### config.mk
export PLATFORM = ihp-sg13g2
export DESIGN_NAME = spi_cmd_master
export DESIGN_NICKNAME = d
export VERILOG_FILES = /design/src/rtl/spi_cmd_pkg.sv /design/src/rtl/spi_cmd_sck_gen.sv /design/src/rtl/spi_cmd_master.sv
export SDC_FILE = /design/constraint.sdc
export NUM_CORES = 1
export LEC_CHECK = 0
export ABC_AREA = 1
export BUFFER_PORTS_ARGS = -buffer_cell sg13g2_buf_1
export CAP_MARGIN = 20
export CORE_MARGIN = 24
export CORE_UTILIZATION = 52
export CTS_CLUSTER_SIZE = 7
export DETAILED_ROUTE_END_ITERATION = 10
export PLACE_DENSITY_LB_ADDON = 0.1
export SETUP_SLACK_MARGIN = 0.2
export SLEW_MARGIN = 20
export SYNTH_ARGS = -nofsm -noshare
export SYNTH_HDL_FRONTEND = slang
export SYNTH_SLANG_ARGS = --single-unit
### constraint.sdc
create_clock -name clk_i -period 3 [get_ports clk_i]
set_input_delay 0.45 -clock clk_i [delete_from_list [all_inputs] [get_ports clk_i]]
set_output_delay 0.45 -clock clk_i [all_outputs]
set_load 0.01 [all_outputs]
### src/rtl/spi_cmd_pkg.sv
// Shared constants and FSM state type for the SPI command master.
package spi_cmd_pkg;

  localparam logic [7:0] CMD_DATECODE = 8'h01;
  localparam logic [7:0] CMD_CTRL_WR  = 8'h03;
  localparam logic [7:0] CMD_ADDR_WR  = 8'h04;
  localparam logic [7:0] CMD_ADDR_RD  = 8'h05;
  localparam logic [7:0] CMD_DATA_WR  = 8'h06;
  localparam logic [7:0] CMD_DATA_LD  = 8'h07;
  localparam logic [7:0] CMD_RDATA_RD = 8'h08;

  localparam int unsigned FRAME_BITS    = 40;
  localparam int unsigned RSP_FIRST_BIT = 9;

  typedef enum logic [2:0] {
    StIdle,
    StSetup,
    StShift,
    StHold,
    StGap
  } state_e;

endpackage

### src/rtl/spi_cmd_sck_gen.sv
// SCK generator: half-period counter with rise/fall ticks that announce the next SCK edge.
module spi_cmd_sck_gen #(
  parameter int unsigned ClkDiv = 8
) (
  input  logic clk_i,
  input  logic rst_i,
  input  logic en_i,
  output logic rise_tick_o,
  output logic fall_tick_o,
  output logic spi_clk_o
);
  localparam int unsigned CntW = $clog2(ClkDiv);
  localparam logic [CntW-1:0] CntLast = CntW'(ClkDiv - 1);
  // Starting at 1 makes the first edge land ClkDiv cycles after chip select drops.
  localparam logic [CntW-1:0] CntStart = CntW'(1);

  logic [CntW-1:0] cnt_q, cnt_d;
  logic            spi_clk_q, spi_clk_d;
  logic            tick;

  always_comb begin
    tick      = en_i && (cnt_q == CntLast);
    cnt_d     = CntStart;
    spi_clk_d = 1'b0;
    if (en_i) begin
      cnt_d     = tick ? '0 : cnt_q + CntW'(1);
      spi_clk_d = spi_clk_q ^ tick;
    end
  end

  always_ff @(posedge clk_i or posedge rst_i) begin
    if (rst_i) begin
      cnt_q     <= CntStart;
      spi_clk_q <= 1'b0;
    end else begin
      cnt_q     <= cnt_d;
      spi_clk_q <= spi_clk_d;
    end
  end

  assign rise_tick_o = tick & ~spi_clk_q;
  assign fall_tick_o = tick & spi_clk_q;
  assign spi_clk_o   = spi_clk_q;

endmodule

### src/rtl/spi_cmd_master.sv
// On-chip SPI mode-0 master issuing 40-bit {cmd, payload} frames and capturing a 32-bit readback.
// Define SPI_CMD_MASTER_MISO_SYNC_EN to pass MISO through a 2-flop synchronizer.
module spi_cmd_master
  import spi_cmd_pkg::*;
#(
  parameter int unsigned CLK_DIV = 8,
  parameter int unsigned CS_GAP  = 16
) (
  input  logic        clk_i,
  input  logic        rst_i,
  input  logic        req_valid_i,
  output logic        req_ready_o,
  input  logic [7:0]  req_cmd_i,
  input  logic [31:0] req_wdata_i,
  output logic        rsp_valid_o,
  output logic [31:0] rsp_rdata_o,
  output logic        spi_clk_o,
  output logic        spi_en_n_o,
  output logic        spi_mosi_o,
  input  logic        spi_miso_i
);
  localparam int unsigned HoldW = $clog2(CLK_DIV);
  localparam int unsigned GapW  = $clog2(CS_GAP + 1);
  localparam logic [HoldW-1:0] HoldLast = HoldW'(CLK_DIV - 1);
  localparam logic [GapW-1:0]  GapLast  = GapW'(CS_GAP - 1);
  localparam logic [5:0]       LastBit  = 6'(FRAME_BITS);
  localparam logic [5:0]       FirstRsp = 6'(RSP_FIRST_BIT);

  state_e            state_q, state_d;
  logic [39:0]       frame_q, frame_d;
  logic [31:0]       rx_q, rx_d, rdata_q, rdata_d;
  logic [5:0]        bit_cnt_q, bit_cnt_d;
  logic [HoldW-1:0]  hold_cnt_q, hold_cnt_d;
  logic [GapW-1:0]   gap_cnt_q, gap_cnt_d;
  logic              mosi_q, mosi_d, en_n_q, en_n_d, ready_q, ready_d, rsp_valid_q, rsp_valid_d;
  logic              rise_tick, fall_tick, sample_en, miso_s;

  spi_cmd_sck_gen #(
    .ClkDiv(CLK_DIV)
  ) u_sck_gen (
    .clk_i      (clk_i),
    .rst_i      (rst_i),
    .en_i       (state_q == StShift),
    .rise_tick_o(rise_tick),
    .fall_tick_o(fall_tick),
    .spi_clk_o  (spi_clk_o)
  );

`ifdef SPI_CMD_MASTER_MISO_SYNC_EN
  logic [1:0] miso_sync_q;
  logic [2:0] rise_pipe_q;
  // Sampling trails the rise by two extra cycles so it lines up with the synchronizer delay.
  always_ff @(posedge clk_i or posedge rst_i) begin
    if (rst_i) begin
      miso_sync_q <= '0;
      rise_pipe_q <= '0;
    end else begin
      miso_sync_q <= {miso_sync_q[0], spi_miso_i};
      rise_pipe_q <= {rise_pipe_q[1:0], rise_tick};
    end
  end
  assign sample_en = rise_pipe_q[2];
  assign miso_s    = miso_sync_q[1];
`else
  logic rise_q;
  always_ff @(posedge clk_i or posedge rst_i) begin
    if (rst_i) rise_q <= 1'b0;
    else       rise_q <= rise_tick;
  end
  assign sample_en = rise_q;
  assign miso_s    = spi_miso_i;
`endif

  always_comb begin
    state_d     = state_q;
    frame_d     = frame_q;
    rx_d        = rx_q;
    rdata_d     = rdata_q;
    bit_cnt_d   = bit_cnt_q;
    hold_cnt_d  = hold_cnt_q;
    gap_cnt_d   = gap_cnt_q;
    mosi_d      = mosi_q;
    en_n_d      = en_n_q;
    ready_d     = ready_q;
    rsp_valid_d = 1'b0;

    // Rises 1..8 carry the command byte; the slave's readback starts at rise 9.
    if (sample_en && (bit_cnt_q >= FirstRsp)) rx_d = {rx_q[30:0], miso_s};

    unique case (state_q)
      StIdle: begin
        if (req_valid_i && ready_q) begin
          state_d   = StSetup;
          frame_d   = {req_cmd_i, req_wdata_i};
          mosi_d    = req_cmd_i[7];
          en_n_d    = 1'b0;
          ready_d   = 1'b0;
          bit_cnt_d = '0;
          rx_d      = '0;
        end
      end
      StSetup: state_d = StShift;
      StShift: begin
        if (rise_tick && (bit_cnt_q < LastBit)) bit_cnt_d = bit_cnt_q + 6'd1;
        if (fall_tick) begin
          frame_d = {frame_q[38:0], 1'b0};
          mosi_d  = (bit_cnt_q < LastBit) ? frame_q[38] : 1'b0;
          if (bit_cnt_q == LastBit) begin
            state_d    = StHold;
            hold_cnt_d = '0;
          end
        end
      end
      StHold: begin
        if (hold_cnt_q == HoldLast) begin
          state_d     = StGap;
          en_n_d      = 1'b1;
          rsp_valid_d = 1'b1;
          rdata_d     = rx_q;
          gap_cnt_d   = '0;
        end else begin
          hold_cnt_d = hold_cnt_q + HoldW'(1);
        end
      end
      StGap: begin
        if (gap_cnt_q == GapLast) begin
          state_d = StIdle;
          ready_d = 1'b1;
        end else begin
          gap_cnt_d = gap_cnt_q + GapW'(1);
        end
      end
      default: state_d = StIdle;
    endcase
  end

  always_ff @(posedge clk_i or posedge rst_i) begin
    if (rst_i) begin
      state_q     <= StIdle;
      frame_q     <= '0;
      rx_q        <= '0;
      rdata_q     <= '0;
      bit_cnt_q   <= '0;
      hold_cnt_q  <= '0;
      gap_cnt_q   <= '0;
      mosi_q      <= 1'b0;
      en_n_q      <= 1'b1;
      ready_q     <= 1'b1;
      rsp_valid_q <= 1'b0;
    end else begin
      state_q     <= state_d;
      frame_q     <= frame_d;
      rx_q        <= rx_d;
      rdata_q     <= rdata_d;
      bit_cnt_q   <= bit_cnt_d;
      hold_cnt_q  <= hold_cnt_d;
      gap_cnt_q   <= gap_cnt_d;
      mosi_q      <= mosi_d;
      en_n_q      <= en_n_d;
      ready_q     <= ready_d;
      rsp_valid_q <= rsp_valid_d;
    end
  end

  assign req_ready_o = ready_q;
  assign rsp_valid_o = rsp_valid_q;
  assign rsp_rdata_o = rdata_q;
  assign spi_en_n_o  = en_n_q;
  assign spi_mosi_o  = mosi_q;

endmodule

==> reports/results.tsv, run 1 <==
metric	value	unit
clock root cell	buf_8	
antenna violations before repair	0	
latest clock arrival within the worst-skew pair	0.37	ns
Via density	5.90	
ordered cell list for the critical path	inv_2 -> nor3_2 -> buf_1 -> buf_1 -> buf_1 -> buf_1 -> buf_1 -> nand2b_1 -> o21ai_1 -> a21oi_1	
Max-slew headroom	90.1	%
first-pass GRT wire length	29200	microns
area share of the largest cell type after synthesis	59.9	%
Reg2Reg Setup Slack	1.28	ns
CP startpoint	state_q[1]$_DFFE_PP0P_	
Clock Path Buffers	3	
simple-gate share of the synthesized area	16.8	%
top post-synthesis cells by area	dfrbpq_1 60%, nor2_1 8.2%, o21ai_1 6.8%	
pins over their fanout limit	1	
Max Slew Vio Count	0	
drt wl/cell	24.6	microns
Syn. warnings	1	
Critical Path RT	3.24	ns
slowest cell on the critical path	dfrbpq_1	
CP Data Arrival Time	1.95	ns
Final ANT Viol Nets	0	
# setup viols final	0	
Final period util	57.2	%
clock sinks	129	
Total Routing Usage GR	6.94	%
DIE AREA	36300	sq um
area post-placement	11100	sq um
tapcell count	0	
Syn Area/Cell	18.3	sq um
Core Area	19900	sq um
Die H	190	microns
Tmin final	1.72	ns
Setup CP Type	reg -> reg	
postcts setup bufs	0	
biggest area consumer among synthesized cells	dfrbpq_1	
maximum VDD drop	5.11	mV
endpoints failing hold	0	
CTS H-tree lvls	5	
register area share after synthesis	59.9	%
final setup skew	0.00567	ns
Max Cap Violations	0	
Initial Util	53.1	%
diode count	0	
max incr delay on CP	0.22	ns
CTS tree	done	
clock transition at the registers of the reported paths	0.02	ns
gr ovfl total	0	
Vias	4350	
FF-to-FF Start	state_q[1]$_DFFE_PP0P_	
GP Congestion	0.516	
Mapped Cells	577	
number of global-route vias before repair	4595	
Slew @ Worst Pin	0.248	ns
register area	6320	sq um
Hold Buf Count CTS	0	
failing checks	max-fanout violations	
pin count of the biggest net entering global routing	17	
Mapped Nets	621	
PostCTS Resize Cnt	0	
I/O pin count	81	
XOR/XNOR Fraction of Synth Area	0.138	%
r2r worst-path depth	10	
Inserted Clock Buffers	49	
multi-input logic area	3590	sq um
FF+latch count, synth	129	
run status	finished, violations left	
share of cells above drive strength 1	9.23	%
Pwr per Cell Area	362	nW/um^2
Compound-Gate Fraction of Synth Area	11.5	%
most numerous cell on the critical path	buf_1	
port buffer count	80	
P&R area growth vs syn	19.6	%
leak pwr	0.548	uW
Residual DRC	0	
std cell rows	37	
DR pass1 iterations	4	
Worst Path Max Fanout	8	
die width	190	microns
net total in the final layout	782	
number of DRC markers in iteration 0	218	
Post-Syn Area	10500	sq um
worst reg2reg path endpoint	frame_q[8]$_DFFE_PP0P_	
fmax	582	MHz
dpl hpwl	13200	microns
RSZ-0062 raised after global routing	false	
crit path capture type	register	
Setup TNS	0	ns
multiplexer area fraction after synthesis	5.51	%
Critical Path Start Type	register	
end point of the critical path	frame_q[8]$_DFFE_PP0P_	
Hold Crit Class	reg -> reg	
Distinct cells, synth	27	
Filler Cell Count	941	
largest family of logic cells by synthesized area	simple AND/OR/NAND/NOR gates	
final wirelength	18200	microns
Final Cell Area	12600	sq um
[cells by family after synthesis]
kind of cell | count (synthesis)
muxes | 32
and+or+nand+nor | 222
buffers and inverters | 60
xor gates and xnor gates | 1
AOI/OAI and AO/OA | 133
DFF | 129
[registers in the layout, indices dropped and copies added (netlist names)]
name,cells
spi_mosi_o,1
bit_cnt_q,6
rise_q,1
rx_q,32
spi_en_n_o,1
u_sck_gen.cnt_q,3
req_ready_o,1
state_q,3
hold_cnt_q,3
gap_cnt_q,5
u_sck_gen.spi_clk_o,1
rsp_rdata_o,32
rsp_valid_o,1
frame_q,39
[stage by stage]
step           instances  power (uW)  setup WS, ns  hold WS [ns]  util, %
4_1_cts              737        4590          1.28         0.264     63.5
5_1_grt              737        4690          1.13         0.298     63.5
2_1_floorplan        577        2370          1.21         0.243        -
6_report             737        4570          1.28         0.265     63.5
3_3_place_gp         687        2390          1.31         0.256     55.9
3_5_place_dp         687        2390          1.25         0.257     55.9
[worst max-delay path, delay by kind of cell (launching register included)]
| kind | cells | cell delay [ns] |
|---|---|---|
| compound gates | 2 | 0.16 |
| buf+inv | 6 | 1.01 |
| flops | 1 | 0.22 |
| simple gates | 2 | 0.21 |
[how the worst min path moves through the flow]
| stage | start | endpoint | slack [ns] | cells after the start |
|---|---|---|---|---|
| finish | u_sck_gen.cnt_q[0]$_DFF_PP1_ | u_sck_gen.cnt_q[0]$_DFF_PP1_ | 0.27 | 1 |
| global route | req_wdata_i[10] | frame_q[10]$_DFFE_PP0P_ | 0.30 | 3 |
| CTS | u_sck_gen.cnt_q[0]$_DFF_PP1_ | u_sck_gen.cnt_q[0]$_DFF_PP1_ | 0.26 | 1 |
| detailed placement | u_sck_gen.cnt_q[0]$_DFF_PP1_ | u_sck_gen.cnt_q[0]$_DFF_PP1_ | 0.26 | 1 |
| global placement | u_sck_gen.cnt_q[0]$_DFF_PP1_ | u_sck_gen.cnt_q[0]$_DFF_PP1_ | 0.26 | 1 |
| floorplan | u_sck_gen.cnt_q[0]$_DFF_PP1_ | u_sck_gen.cnt_q[0]$_DFF_PP1_ | 0.24 | 1 |
[cells in the mapped netlist]
cell type,instances
and2_1,1
inv_1,23
buf_8,4
a21oi_2,1
nor3_1,3
nand4_1,2
nand2_2,7
nor2_2,4
a22oi_1,2
a21oi_1,51
o21ai_1,79
nand3_1,9
nor2b_1,4
nand2b_1,40
inv_4,1
inv_2,3
buf_16,2
buf_1,5
dfrbpq_1,129
xor2_1,1
nor2_1,119
nor3_2,1
buf_4,11
nand2_1,31
nand3b_1,1
mux2_1,32
buf_2,11
[cell usage in the layout, fill, tap and decap left out, types with 2 or more instances in the layout]
cell type  netlist  layout
nand2_1         31      31
nand3_1          9       9
nor2b_1          4       4
nor2_2           4       4
inv_1           23      23
nand2_2          7       7
nand4_1          2       2
nor2_1         119     119
buf_1            5     142
mux2_1          32      32
nor3_1           3       3
inv_2            3       4
dfrbpq_1       129     129
nand2b_1        40      40
o21ai_1         79      79
buf_8            4      33
a21oi_1         51      51
a22oi_1          2       2
buf_16           2      16
[cell type report]
class,count,area share (%)
Sequential cell,129,50.1
Multi-Input combinational cell,388,28.4
Clock buffer,49,11.9
Timing Repair Buffer,143,8.24
Inverter,27,1.27
Clock inverter,1,0.0431
[per-layer routing]
metal	wire, microns	track usage (%)
Metal2	9820	17.4
Metal3	8100	11.0
Metal4	233	0.0739
Metal5	0	0
[power breakdown]
part           internal, uW  switching (uW)  total (uW)
clock network          1580             618        2200
registers              2320           0.319        2320
logic                  19.4            35.0        54.4
total                  3920             654        4570
Note: power is estimated with default switching activity, not from simulation.
==> inputs of run 2 (changes only) <==
Clock period 3 ns to 1.4 ns, I/O delays scaled along.
==> run 2 against run 1 <==
Effect of this change:
- the flow still finishes with violations (max-fanout violations)
- fmax rose by 44%
- global-route usage rose by 0.15 points
- power rose by 110%
- clock skew rose by 0.0048 ns
- wire length rose by 5.7%
- flip-flop and latch count did not move
- cell count rose by 3.3%
- sequential power rose by 110%
- hold slack got worse by 0.20 ns
- largest power group unchanged
==> reports/results.tsv, run 2 (synthesized netlist as in run 1, its figures left out) <==
metric	value	unit	change
run status	finished, violations left		
failing checks	max-fanout violations		
Die H	190	microns	unchanged
final design utilization	66.4	%	+2.9 points
port buffer count	80		unchanged
CP Data Arrival Time	1.42	ns	-0.53 ns
fmax	839	MHz	+44%
total power	9800	uW	+110%
Hold Crit Class	in -> reg		
clock transition at the registers of the reported paths	0.02	ns	about the same
std cell rows	37		unchanged
Total Routing Usage GR	7.09	%	+0.15 points
latest clock arrival within the worst-skew pair	0.36	ns	about the same
endpoints failing hold	0		unchanged
DR pass1 iterations	4		unchanged
Hold Slack	0.0645	ns	-0.201 ns
Tmin final	1.19	ns	-0.526 ns
RSZ-0062 raised after global routing	true		
CTS H-tree lvls	5		unchanged
Filler Cell Count	933		-0.85%
Via density	5.95		+0.81%
Setup TNS	0	ns	unchanged
number of DRC markers in iteration 0	254		+17%
leak pwr	0.523	uW	-4.5%
clock sinks	129		unchanged
Pwr per Cell Area	743	nW/um^2	+110%
r2r worst-path depth	8		-2
top layer in use	Metal5		
DIE AREA	36300	sq um	unchanged
most numerous cell on the critical path	buf_8		
Slew @ Worst Pin	0.228	ns	-0.0205 ns
register area	6330	sq um	about the same
Max-slew headroom	90.9	%	+0.82 points
Metal2 wire length	10600	microns	+7.9%
clock root cell	buf_8		
Metal3 WL	8260	microns	+1.9%
# setup viols final	0		unchanged
WL Metal4	327	microns	+40%
P&R area growth vs syn	25.1	%	
area post-placement	11300	sq um	+1.4%
ordered cell list for the critical path	buf_8 -> nor2_2 -> nand3_1 -> a21oi_2 -> buf_8 -> buf_4 -> nor2_1 -> a21oi_1		
Inserted Clock Buffers	49		unchanged
max FFs per register	39		unchanged
dpl hpwl	13700	microns	+3.9%
tapcell count	0		unchanged
number of global-route vias before repair	4721		+2.7%
I/O pin count	81		unchanged
diode count	0		unchanged
net total in the final layout	806		+3.1%
Critical Path RT	1.63	ns	-1.61 ns
Max Cap Violations	0		unchanged
die width	190	microns	unchanged
pin count of the biggest net entering global routing	17		unchanged
commonest cells after routing, fill and taps aside	127 x buf_1, 126 x dfrbpq_1, 107 x nor2_1		
max incr delay on CP	0.20	ns	-0.02 ns
slowest cell on the critical path	dfrbpq_2		
final wirelength	19200	microns	+5.7%
Initial Util	53.1	%	unchanged
commonest non-fill, non-tap cell in the layout	buf_1		
hold depth	3		+2
CTS tree	done		
gr ovfl total	0		unchanged
Final period util	85.1	%	+28 points
Vias	4528		+4.1%
first-pass GRT wire length	29900	microns	+2.5%
Biggest register	frame_q		
GP Congestion	0.517		+0.25%
drt wl/cell	25.2	microns	+2.3%
Worst Path Max Fanout	8		unchanged
Critical Path Start Type	register		
Setup CP Type	reg -> reg		
share of cells above drive strength 1	17.2	%	+8.0 points
crit path capture type	register		
Core Area	19900	sq um	unchanged
Max Slew Vio Count	0		unchanged
Final Cell Area	13200	sq um	+4.6%
multi-input logic area	3690	sq um	+2.7%
Residual DRC	0		unchanged
Final ANT Viol Nets	0		unchanged
pins over their fanout limit	1		unchanged
Clock Path Buffers	3		unchanged
maximum VDD drop	15.6	mV	+200%
antenna violations before repair	0		unchanged
final setup skew	0.0104	ns	+0.00476 ns
[run 2: through the flow]
step,instances,worst slack [ns]
floorplan,577,0.401
global placement,702,0.113
detailed placement,702,0.0438
CTS,756,0.204
global route,761,0.124
finish,761,0.209
[run 2: final timing paths]
kind / from / endpoint / slack, ns
worst min-delay path: spi_miso_i / rx_q[0]$_DFF_PP0_ / 0.06
worst min register to register: u_sck_gen.cnt_q[0]$_DFF_PP1_ / u_sck_gen.cnt_q[0]$_DFF_PP1_ / 0.26
worst max-delay path: state_q[2]$_DFFE_PP0P_ / frame_q[30]$_DFFE_PP0P_ / 0.21
min in group asynchronous: rst_i / rx_q[7]$_DFF_PP0_ / 0.22
max in group asynchronous: rst_i / rsp_rdata_o[31]$_DFFE_PP0P_ / 0.78
worst max register to register: state_q[2]$_DFFE_PP0P_ / frame_q[30]$_DFFE_PP0P_ / 0.21
[run 2: layout make-up]
type,count,share of cell area [%]
Multi-Input combinational cell,388,27.9
Inverter,27,1.27
Clock inverter,1,0.0413
Timing Repair Buffer,167,11.4
Clock buffer,49,11.4
Sequential cell,129,47.9
[run 2: worst max-delay path: cells and delay by family, from the launching register on]
family / cells / cell delay (ns)
buffers and inverters: 3 / 0.31
and+or+nand+nor: 3 / 0.31
AOI/OAI and AO/OA: 2 / 0.24
DFF: 1 / 0.20
[run 2: timing repair]
action / 4_1_cts / 5_1_grt
pin swaps: 3 / 4
hold buffers: 1 / 0
endpoints found under the setup margin: 62 / 98
endpoints found under the hold margin: 1 / 0
gates resized for setup: 15 / 55
setup buffers: 3 / 5
[run 2: where the power goes]
| group | internal, uW | total, uW | switching (uW) |
|---|---|---|---|
| sequential | 4970 | 4970 | 0.787 |
| clock | 3380 | 4710 | 1330 |
| combinational | 46.3 | 124 | 77.7 |
[run 2: layer usage]
layer   vias to the layer above  global-route usage, %
Metal4                        2                      0
Metal3                       71                   11.0
Metal2                     2065                   18.1
Metal1                     2390                      -
Metal5                        -                      0
==> inputs of run 3 (changes only) <==
Settings changed: SYNTH_HIERARCHICAL set to 1.
==> run 3 against run 2 <==
Effect of this change:
- the flow still finishes with violations (max-fanout violations)
- critical endpoint is now bit_cnt_q[0]$_DFFE_PP0P_
- synthesized cell count grew 24%
- worst setup slack lost 0.023 ns
- largest power group unchanged
- sequential power shrank 1%
- wire length shrank 1.8%
- cell area grew 6.0%
- first-iteration DRC count shrank 35%
- fmax shrank 1.9%
- area after synthesis grew 3.3%
- flip-flop and latch count is the same
- clock power is essentially flat
==> reports/results.tsv, run 3 <==
metric	value	unit	change
simple-gate share of the synthesized area	22.3	%	+5.5 points
Biggest register	frame_q		
biggest area consumer among synthesized cells	dfrbpq_1		
Die H	193	microns	+1.2%
diode count	0		unchanged
Placed Instances	844		+20%
multiplexer area fraction after synthesis	0	%	-5.5 points
slowest cell on the critical path	dfrbpq_2		
antenna violations before repair	0		unchanged
hold depth	3		unchanged
Total Routing Usage GR	6.78	%	-0.31 points
Final period util	86.8	%	+1.7 points
net total in the final layout	950		+18%
CP Data Arrival Time	1.45	ns	+0.03 ns
clock root cell	buf_8		
port buffer count	80		unchanged
Post-synth top cells	191 x nand2_1, 129 x dfrbpq_1, 99 x o21ai_1		
Max Cap Violations	0		unchanged
endpoints failing hold	0		unchanged
Max-slew headroom	88.2	%	-2.8 points
Pwr per Cell Area	695	nW/um^2	-6.4%
area share of the largest cell type after synthesis	58.0	%	-1.9 points
Clock Path Buffers	3		unchanged
drt wl/cell	20.8	microns	-18%
P&R area growth vs syn	28.3	%	
Via density	5.38		-9.6%
failing checks	max-fanout violations		
WL Metal4	177	microns	-46%
Distinct cells, synth	21		-22%
largest family of logic cells by synthesized area	simple AND/OR/NAND/NOR gates		
CTS tree	done		
commonest non-fill, non-tap cell in the layout	nand2_1		
dpl hpwl	13800	microns	+0.95%
count leader, synth	nand2_1		
Setup TNS	0	ns	unchanged
Syn. warnings	4		+3
# setup viols final	0		unchanged
fmax	823	MHz	-1.9%
first-pass GRT wire length	29600	microns	-1.1%
final setup skew	0.00456	ns	-0.00587 ns
Critical Path RT	1.63	ns	about the same
leak pwr	0.501	uW	-4.2%
Most used DFF post-synth	dfrbpq_1		
run status	finished, violations left		
register area share after synthesis	58.0	%	-1.9 points
share of cells above drive strength 1	15.2	%	-2.0 points
max FFs per register	39		unchanged
GP Congestion	0.512		-1.1%
number of global-route vias before repair	5066		+7.3%
Initial Util	53.9	%	+0.86 points
Worst Path Max Fanout	7		-1
number of DRC markers in iteration 0	166		-35%
commonest cells after routing, fill and taps aside	173 x nand2_1, 137 x buf_1, 127 x dfrbpq_1		
Syn Area/Cell	15.2	sq um	-17%
Residual DRC	0		unchanged
Core Area	20200	sq um	+1.7%
Filler Cell Count	940		+0.75%
clock transition at the registers of the reported paths	0.02	ns	about the same
Cell Count, Final, Fillers Out	906		+19%
Post-Syn Area	10900	sq um	+3.3%
latest clock arrival within the worst-skew pair	0.36	ns	about the same
Inserted Clock Buffers	49		unchanged
Metal3 WL	8360	microns	+1.3%
CTS H-tree lvls	5		unchanged
Slew @ Worst Pin	0.297	ns	+0.0693 ns
Critical Path Start Type	register		
Tmin final	1.21	ns	+0.0235 ns
final wirelength	18800	microns	-1.8%
pin count of the biggest net entering global routing	17		unchanged
RSZ-0062 raised after global routing	true		
Mapped Cells	716		+24%
crit path capture type	register		
r2r worst-path depth	10		+2
clock sinks	129		unchanged
Hold Buf Count CTS	0		-1
Compound-Gate Fraction of Synth Area	10.8	%	-0.70 points
die width	193	microns	+1.2%
Final ANT Viol Nets	0		unchanged
Top delay family on crit path	buffers and inverters		
FF+latch count, synth	129		unchanged
max incr delay on CP	0.20	ns	about the same
CP Depth	10		+2
top post-synthesis cells by area	dfrbpq_1 58%, nand2_1 13%, o21ai_1 8.2%		
Critical path buffers and inverters	5		+2
Max Slew Vio Count	0		unchanged
I/O pin count	81		unchanged
Setup CP Type	reg -> reg		
tapcell count	0		unchanged
DIE AREA	37200	sq um	+2.5%
ordered cell list for the critical path	inv_4 -> nand2_2 -> nor2_2 -> buf_8 -> nand4_1 -> inv_1 -> nand3_1 -> buf_2 -> buf_1 -> o21ai_1		
DR pass1 iterations	4		unchanged
pins over their fanout limit	1		unchanged
maximum VDD drop	11.5	mV	-26%
Vias	4873		+7.6%
std cell rows	37		unchanged
Metal2 wire length	10300	microns	-2.8%
Mapped Nets	760		+22%
Hold Crit Class	in -> reg		
gr ovfl total	0		unchanged
XOR/XNOR Fraction of Synth Area	0.400	%	+0.26 points
[run 3: power by group]
part           switching [uW]  internal [uW]  total (uW)
registers                   0           4910        4910
clock network            1330           3390        4710
logic                    68.9           31.8         101
[run 3: kinds of logic (layout without fill, tap and decap cells)]
group | count (synthesis) | after routing
compound gates | 130 | 130
xor+xnor | 3 | 3
buf+inv | 131 | 321
flops | 129 | 129
simple gates | 323 | 323
[run 3: what timing repair did]
item                                    4_1_cts  5_1_grt
endpoints found under the setup margin       46       73
gates resized for setup                      23       77
hold endpoints to repair                      0        0
setup buffers                                 2        9
pin swaps                                     2       13
[run 3: metrics by stage]
step / setup WS (ns) / total power [uW] / cell area, sq um / hold slack [ns] / util (%)
after floorplan: 0.202 / 4980 / 10900 / 0.249 / -
after CTS: 0.194 / 9770 / 13400 / 0.0559 / 66.3
final: 0.185 / 9720 / 14000 / 0.0638 / 69.2
after global routing: 0.113 / 9960 / 14000 / 0.0644 / 69.2
after detailed placement: 0.128 / 5050 / 11800 / 0.272 / 58.3
after global placement: 0.158 / 5040 / 11800 / 0.260 / 58.3
[run 3: tightest hold or removal path, delay by kind of cell]
kind,cells,cell delay (ns)
and+or+nand+nor,2,0.12
buffers and inverters,1,0.06
[run 3: final timing paths]
| path | to | start | slack (ns) |
|---|---|---|---|
| setup reg to reg | bit_cnt_q[0]$_DFFE_PP0P_ | state_q[2]$_DFFE_PP0P_ | 0.19 |
| hold / removal | rx_q[0]$_DFF_PP0_ | spi_miso_i | 0.06 |
| hold reg to reg | gap_cnt_q[4]$_DFFE_PP0P_ | gap_cnt_q[4]$_DFFE_PP0P_ | 0.28 |
| max in group asynchronous | rsp_rdata_o[26]$_DFFE_PP0P_ | rst_i | 0.82 |
| setup / recovery | bit_cnt_q[0]$_DFFE_PP0P_ | state_q[2]$_DFFE_PP0P_ | 0.19 |
| min in group asynchronous | u_sck_gen/cnt_q[1]$_DFF_PP0_ | rst_i | 0.18 |
[run 3: metal layers]
metal | track usage, % | vias to the layer above | share of wire [%]
Metal1 | - | 2715 | -
Metal2 | 16.3 | 2105 | 55
Metal3 | 11.4 | 51 | 44
Metal4 | 0 | 2 | 0.94
Metal5 | 0 | - | 0.016
[run 3: area by class of cell]
class / count / area, sq um / share of cell area, %
clock buffers: 50 / 1510 / 10.8
clock inverters: 1 / 5.44 / 0.0389
inverters: 95 / 539 / 3.85
multi-input cells: 456 / 3790 / 27.1
flip-flops and latches: 129 / 6320 / 45.2
repair buffers: 175 / 1820 / 13.0
